**config.mk**
```make
export PLATFORM = ihp-sg13g2
export DESIGN_NAME = wb_regfile
export DESIGN_NICKNAME = d
export VERILOG_FILES = /design/src/rtl/wb_regfile_pkg.sv /design/src/rtl/wb_regfile.sv
export SDC_FILE = /design/constraint.sdc
export NUM_CORES = 2
export LEC_CHECK = 0
export ABC_AREA = 1
export BUFFER_PORTS_ARGS = -buffer_cell sg13g2_buf_2
export CELL_PAD_IN_SITES_DETAIL_PLACEMENT = 1
export CELL_PAD_IN_SITES_GLOBAL_PLACEMENT = 1
export CORE_UTILIZATION = 40
export DETAILED_ROUTE_END_ITERATION = 10
export PLACE_DENSITY_LB_ADDON = 0.1
export SLEW_MARGIN = 20
export SYNTH_ARGS = -nofsm -noshare
export SYNTH_HDL_FRONTEND = slang
export SYNTH_SLANG_ARGS = --single-unit
export TNS_END_PERCENT = 1
```
**constraint.sdc**
```tcl
create_clock -name clk -period 1.6 [get_ports clk]
set_clock_uncertainty 0.1 [all_clocks]
set_input_delay 0.24 -clock clk [delete_from_list [all_inputs] [get_ports clk]]
set_output_delay 0.24 -clock clk [all_outputs]
set_load 0.005 [all_outputs]
```
**src/rtl/wb_regfile_pkg.sv**
```systemverilog
// Shared widths, constants and the commit-record type for the write-back register file.
// All of these are derived from the RV64 integer register file geometry.
package wb_regfile_pkg;

  localparam int XLEN    = 64;
  localparam int REG_NUM = 32;
  localparam int ADDR_W  = 5;

  localparam logic [XLEN-1:0]   ZERO_WORD = '0;
  localparam logic [XLEN-1:0]   ONE_WORD  = {{(XLEN-1){1'b0}}, 1'b1};
  localparam logic [ADDR_W-1:0] ZERO_ADDR = '0;

  typedef struct packed {
    logic              valid;
    logic [XLEN-1:0]   pc;
    logic [ADDR_W-1:0] rd;
    logic [XLEN-1:0]   wdata;
  } commit_rec_t;

endpackage

```
**src/rtl/wb_regfile.sv**
```systemverilog
// Write-back stage: commits results to the 32x64 integer register file.
// It also serves ID reads with WB->ID bypass and keeps the instret counter and commit record.
module wb_regfile
  import wb_regfile_pkg::*;
(
  input  logic              clk,
  input  logic              rst,
  input  logic              wb_valid_i,
  input  logic [XLEN-1:0]   inst_addr_i,
  input  logic [XLEN-1:0]   rd_wdata_i,
  input  logic [ADDR_W-1:0] rd_waddr_i,
  input  logic              reg_wen_i,
  input  logic [ADDR_W-1:0] rs1_raddr_i,
  input  logic [ADDR_W-1:0] rs2_raddr_i,
  output logic [XLEN-1:0]   rs1_rdata_o,
  output logic [XLEN-1:0]   rs2_rdata_o,
  output logic              commit_valid_o,
  output logic [XLEN-1:0]   commit_pc_o,
  output logic [ADDR_W-1:0] commit_rd_o,
  output logic [XLEN-1:0]   commit_wdata_o,
  output logic [XLEN-1:0]   instret_o
);

  // wb_valid_i qualifies every WB input for one cycle and cannot be back-pressured: each
  // high cycle retires exactly one instruction, and all other WB inputs are don't-care when low.

  logic [XLEN-1:0] regs [0:REG_NUM-1];
  logic [XLEN-1:0] instret_q;
  commit_rec_t     commit_q;
  logic            we;

  assign we = wb_valid_i & reg_wen_i & (rd_waddr_i != ZERO_ADDR);

  // Priority: x0 beats bypass, bypass beats the array; everything reads 0 while in reset.
  function automatic logic [XLEN-1:0] read_port(
    input logic              rst_l,
    input logic [ADDR_W-1:0] raddr,
    input logic              wr_en,
    input logic [ADDR_W-1:0] waddr,
    input logic [XLEN-1:0]   wdata,
    input logic [XLEN-1:0]   arr_data
  );
    logic [XLEN-1:0] res;
    res = arr_data;
    if (!rst_l || raddr == ZERO_ADDR) begin
      res = ZERO_WORD;
    end else if (wr_en && raddr == waddr) begin
      res = wdata;
    end
    return res;
  endfunction

  assign rs1_rdata_o = read_port(rst, rs1_raddr_i, we, rd_waddr_i, rd_wdata_i, regs[rs1_raddr_i]);
  assign rs2_rdata_o = read_port(rst, rs2_raddr_i, we, rd_waddr_i, rd_wdata_i, regs[rs2_raddr_i]);

  always_ff @(posedge clk or negedge rst) begin
    if (!rst) begin
      for (int i = 0; i < REG_NUM; i++) begin
        regs[i] <= ZERO_WORD;
      end
    end else if (we) begin
      regs[rd_waddr_i] <= rd_wdata_i;
    end
  end

  // Bubbles only drop the valid pulse; the rest of the record holds the last retirement.
  always_ff @(posedge clk or negedge rst) begin
    if (!rst) begin
      instret_q <= ZERO_WORD;
      commit_q  <= '0;
    end else if (wb_valid_i) begin
      instret_q      <= instret_q + ONE_WORD;
      commit_q.valid <= 1'b1;
      commit_q.pc    <= inst_addr_i;
      commit_q.rd    <= we ? rd_waddr_i : ZERO_ADDR;
      commit_q.wdata <= we ? rd_wdata_i : ZERO_WORD;
    end else begin
      commit_q.valid <= 1'b0;
    end
  end

  assign commit_valid_o = commit_q.valid;
  assign commit_pc_o    = commit_q.pc;
  assign commit_rd_o    = commit_q.rd;
  assign commit_wdata_o = commit_q.wdata;
  assign instret_o      = instret_q;

endmodule
```
[Word level (Yosys, flattened, before mapping)]
Cells that the tools add are included.
Storage, ports and cells
  bits in registers: 2246
  output and inout bits: 326
Operators by class
  add/subtract/negate cells: 1
  $lt $le $gt $ge: 4
  eq/ne operators: 2
  mux-type cells: 16
  bitwise logic cells: 5
  reduce and logical (&&, ||, !) cells: 9
Operators with widths (count)
  2048-bit bitwise mux: 1
  64-bit binary-select mux with 5-bit select: 2
  64-bit two-way mux: 10
  64-bit demux with 5-bit select: 1
  64-bit by 1-bit adder with 64-bit output (second input constant): 1
  6-bit greater-or-equal comparator (second input constant): 3
  5-bit NOT with 6-bit output: 3
  5-bit equality test: 2
  5-bit zero test: 2
  6-bit by 1-bit < comparator with 1-bit output (second input constant): 1
  5-bit two-way mux: 1
  5-bit nonzero test: 1
  1-bit logical AND: 3
  1-bit bitwise AND: 2
  1-bit logical OR: 2
  1-bit zero test: 1
  1-bit two-way mux: 1

[Longest topological paths before layout]
  depth after elaboration: 6
  gate-level depth with buffers: 13
  depth with buffers taken out: 10

[Worst setup path before layout]
No wires, ideal clock.
  path type: register -> register
  from: register instret_q[5], in the netlist instret_o[5]
  to: register instret_q[44], in the netlist instret_o[44]
  library setup time: 123 ps
  arrival: 1344 ps
  data required time: 1377 ps
  slack: 33 ps
  cell stages (with the launch flop): 14
  period minus slack after synthesis: 1567 ps
  cells stage by stage: dfrbpq_1 buf_16 nand3_1 nor2_2 nand3_1 buf_4 nor3_2 nand3_1 buf_4 nor2_2 and2_1 buf_8 nand3_1 xnor2_1
On the way
  word-level cells in the longest chain between the ends: 1
RTL lines
  from (decl): RTL line wb_regfile.sv:28  | logic [XLEN-1:0] instret_q;
  from (signal assigned): RTL line wb_regfile.sv:72  | instret_q <= instret_q + ONE_WORD;
  64-bit by 1-bit adder with 64-bit output: RTL line wb_regfile.sv:72
No other way between the ends.
A chain may end at the register's enable or synchronous reset.

[Worst setup path after layout]
  from: input port rs1_raddr_i[0]
  to: output port rs1_rdata_o[0]
On the way
  word-level cells in the longest chain between the ends: 6
  elaborated cells between the ends (all ways): 10
RTL lines
  from (decl): RTL line wb_regfile.sv:13  | input logic [ADDR_W-1:0] rs1_raddr_i,
  5-bit NOT with 6-bit output (not written as such): RTL line wb_regfile.sv:53  | assign rs1_rdata_o = read_port(rst, rs1_raddr_i, we, rd_waddr_i, rd_wdata_i, regs[rs1_raddr_i]);
  64-bit binary-select mux with 5-bit select: RTL line wb_regfile.sv:53
  64-bit two-way mux (not written as such) (2 in a row): RTL line wb_regfile.sv:53
  64-bit two-way mux: RTL line wb_regfile.sv:47  | end else if (wr_en && raddr == waddr) begin
  64-bit two-way mux *: RTL line wb_regfile.sv:45  | if (!rst_l || raddr == ZERO_ADDR) begin
  to (decl): RTL line wb_regfile.sv:15  | output logic [XLEN-1:0] rs1_rdata_o,
Mark *: on every way between the ends. The rest lies on a longest branch, timed or not. The select of a mux whose other input is x is not followed.

==> results.json <==
{
  "grt_pass1_wl_mm": 1130,
  "r2r_cells": 9,
  "num_io_pins": 473,
  "finalMaxSlewViolations": 0,
  "wl_metal3_mm": 371,
  "cts-root-buf": "buf_16",
  "taps": 0,
  "drt_iter0_markers": 9684,
  "syn_area_per_cell_sq_um": 14.4,
  "drc": 0,
  "muxShareOfSynthArea": 0.00619,
  "yosysSeqAreaShare": 0.493,
  "first_pass_iters": 5,
  "power_density_nw_per_um2": 571,
  "startpoint_type": "primary input",
  "cp_max_fo": 8,
  "gp_congestion": 0.580,
  "violations": "max-fanout violations, negative setup slack",
  "synth_compound_area_frac": 0.271,
  "fmax_mhz": 384,
  "die_x_um": 771,
  "wl_metal2_mm": 382,
  "path_class": "in -> out",
  "post-route-period-util": 1.63,
  "postRouteAntennaNets": 0,
  "layout_min_cycle_time_ns": 2.61,
  "clk_pin_slew_ns": 0.02,
  "run_status": "complete, but fails checks",
  "utilization": 0.518,
  "clock_latency_ns": 0.51,
  "start_util": 0.402,
  "wl_per_cell_um": 44.5,
  "syn_inst": 15018,
  "portBuffers": 472,
  "synth_top_area_frac": 0.493,
  "finalSetupViolCount": 386,
  "worstPathArrival_ns": 2.27,
  "synth_comb_area_leader": "compound AO/OA/AOI/OAI gates",
  "p_leak_uw": 16.8,
  "dp.cells": 17540,
  "ys_top_cells_by_area": "dfrbpq_1 49%, o21ai_1 16%, nand2_1 9.0%",
  "synth_xor_area_frac": 0.00402,
  "drv_fanout": 4,
  "via_per_inst": 7.13,
  "final_cell_mix": "3740 x o21ai_1, 2682 x nand2_1, 2139 x dfrbpq_1, 1697 x a21oi_1, 1584 x buf_1",
  "synth_area_sq_um": 217000,
  "cpPeakStageDelay_ns": 0.63,
  "hold_viol": 0,
  "place_ws_ns": -1.30,
  "cts_buffers": 342,
  "htreeDepth": 6,
  "whs_ns": 0.153,
  "cp-end-kind": "primary output",
  "cp.depth": 14,
  "slew_headroom": 0.681,
  "drive_gt1_frac": 0.178,
  "final_common_cell": "o21ai_1",
  "setup_ws_ns": -1.01,
  "grt_setup_unrepaired": "yes",
  "num-fill-cells": 35840,
  "row_count": 194,
  "grt_pass1_vias": 127897,
  "core_sq_um": 540000,
  "track_usage": 0.167,
  "cap_violations": 0,
  "ys_warn_count": 1,
  "path_delay_family": "compound AO/OA/AOI/OAI gates",
  "dieHeight_um": 771,
  "worst_pin_slew_ns": 0.800,
  "ys.flop_type": "dfrbpq_1",
  "crit_slowest_cell": "o21ai_1",
  "num_antenna_cells": 0,
  "ys_seq_elements": 2182,
  "grt_max_degree": 17,
  "min_path_type": "in -> reg",
  "yosys.area.top_type": "dfrbpq_1",
  "hold_depth": 3,
  "die_area_sq_um": 595000,
  "nets": 18213,
  "cts_tree": "done",
  "num_vias": 129227,
  "clk_path_buf_depth": 4,
  "dpl.hpwl_mm": 637,
  "layout.cells.non_filler": 18112,
  "vdd_drop_max_mv": 36.4,
  "clock-sinks": 2182,
  "overflow": 0,
  "ys_types": 30,
  "routed_wl_mm": 806,
  "antenna_found_initial": 3,
  "cp_cell_sequence": "buf_4 > buf_16 > buf_16 > nor2_2 > buf_8 > buf_2 > buf_4 > a22oi_1 > a21o_1 > nand3_1 > o21ai_1 > buf_8 > a21oi_2 > buf_2",
  "yosys.area_share.simple": 0.136,
  "cp.required_ns": 1.26,
  "wl_metal4_mm": 49.9,
  "path_buf_inv": 8,
  "fin_tns_setup_ns": -81.02,
  "area_delta_synth_final_pct": 28.7,
  "synth_nets": 15165
}
## Yosys cell counts, types with 5 or more instances
cell type,instances
a21o_1,191
inv_2,5
nand2b_1,119
nor2_1,39
nand4_1,50
xor2_1,18
nor4_2,6
buf_1,903
mux2_1,74
buf_4,121
nor3_1,18
nor3_2,5
inv_1,1016
nor2_2,10
buf_2,609
nand3_1,775
dfrbpq_1,2182
a21oi_1,1757
nor2b_1,8
nand3b_1,15
nand2_1,2701
xnor2_1,42
o21ai_1,3740
a22oi_1,596
## worst reg2reg max path: stages (launching register included)
cell	delay [ns]
dfrbpq_2	0.19
nand3_1	0.20
nor2_2	0.18
nand3_1	0.16
nor3_2	0.14
nand3_1	0.16
buf_4	0.13
nor4_2	0.18
nand4_1	0.18
nand2_2	0.06
## where the power goes
part | internal (uW) | switching, uW | total (uW)
Clock | 35300 | 18800 | 54000
Sequential | 82800 | 3330 | 86100
Combinational | 7650 | 11500 | 19200
Total | 126000 | 33600 | 159000
## kinds of logic (layout without fill, tap and decap cells)
family,Yosys count,after routing
AOI/OAI and AO/OA,6284,6284
buffers and inverters,2660,5754
xor gates and xnor gates,60,60
DFF,2182,2182
muxes,74,74
and+or+nand+nor,3758,3758
## final timing paths
kind	start	to	slack, ns
setup / recovery	rs1_raddr_i[0]	rs1_rdata_o[0]	-1.01
hold / removal	rd_wdata_i[4]	regs[452]	0.15
setup reg to reg	instret_o[6]	instret_o[36]	-0.20
hold reg to reg	instret_o[63]	instret_o[63]	0.18
max in group asynchronous	rst	regs[1266]	0.39
min in group asynchronous	rst	regs[1627]	0.25
## per-stage QoR
step	cell area [sq um]	power (uW)
global placement	256000	104000
detailed placement	257000	105000
finish	279000	159000
floorplan	217000	94400
global route	279000	163000
CTS	278000	158000
## flip-flops by register name (all words and copies together) (netlist names)
name            flops
commit_valid_o      1
commit_pc_o        64
commit_rd_o         5
commit_wdata_o     64
regs             1984
instret_o          64
## metal layers
layer	up-vias	part of all wire	global-route usage
Metal1	59324	-	-
Metal3	5432	0.46	0.277
Metal2	64305	0.47	0.382
Metal4	166	0.062	0.0143
Metal5	-	0.0036	0.00127
## cell type report
class	instances	area (sq um)	share of cell area
Sequential cell	2182	107000	0.383
Multi-Input combinational cell	10176	90900	0.325
Timing Repair Buffer	4343	58000	0.208
Clock buffer	389	17600	0.0632
Inverter	1021	5740	0.0205
Clock inverter	1	7.26	0.0000260
## repair_timing
action / 4_1_cts / 5_1_grt
setup buffers: 4 / 22
pin swaps: 30 / 106
endpoints found under the setup margin: 148 / 1374
gates resized for setup: 188 / 306
endpoints found under the hold margin: 318 / 3
hold buffers: 157 / 1
Power figures use the tool's default switching activity.
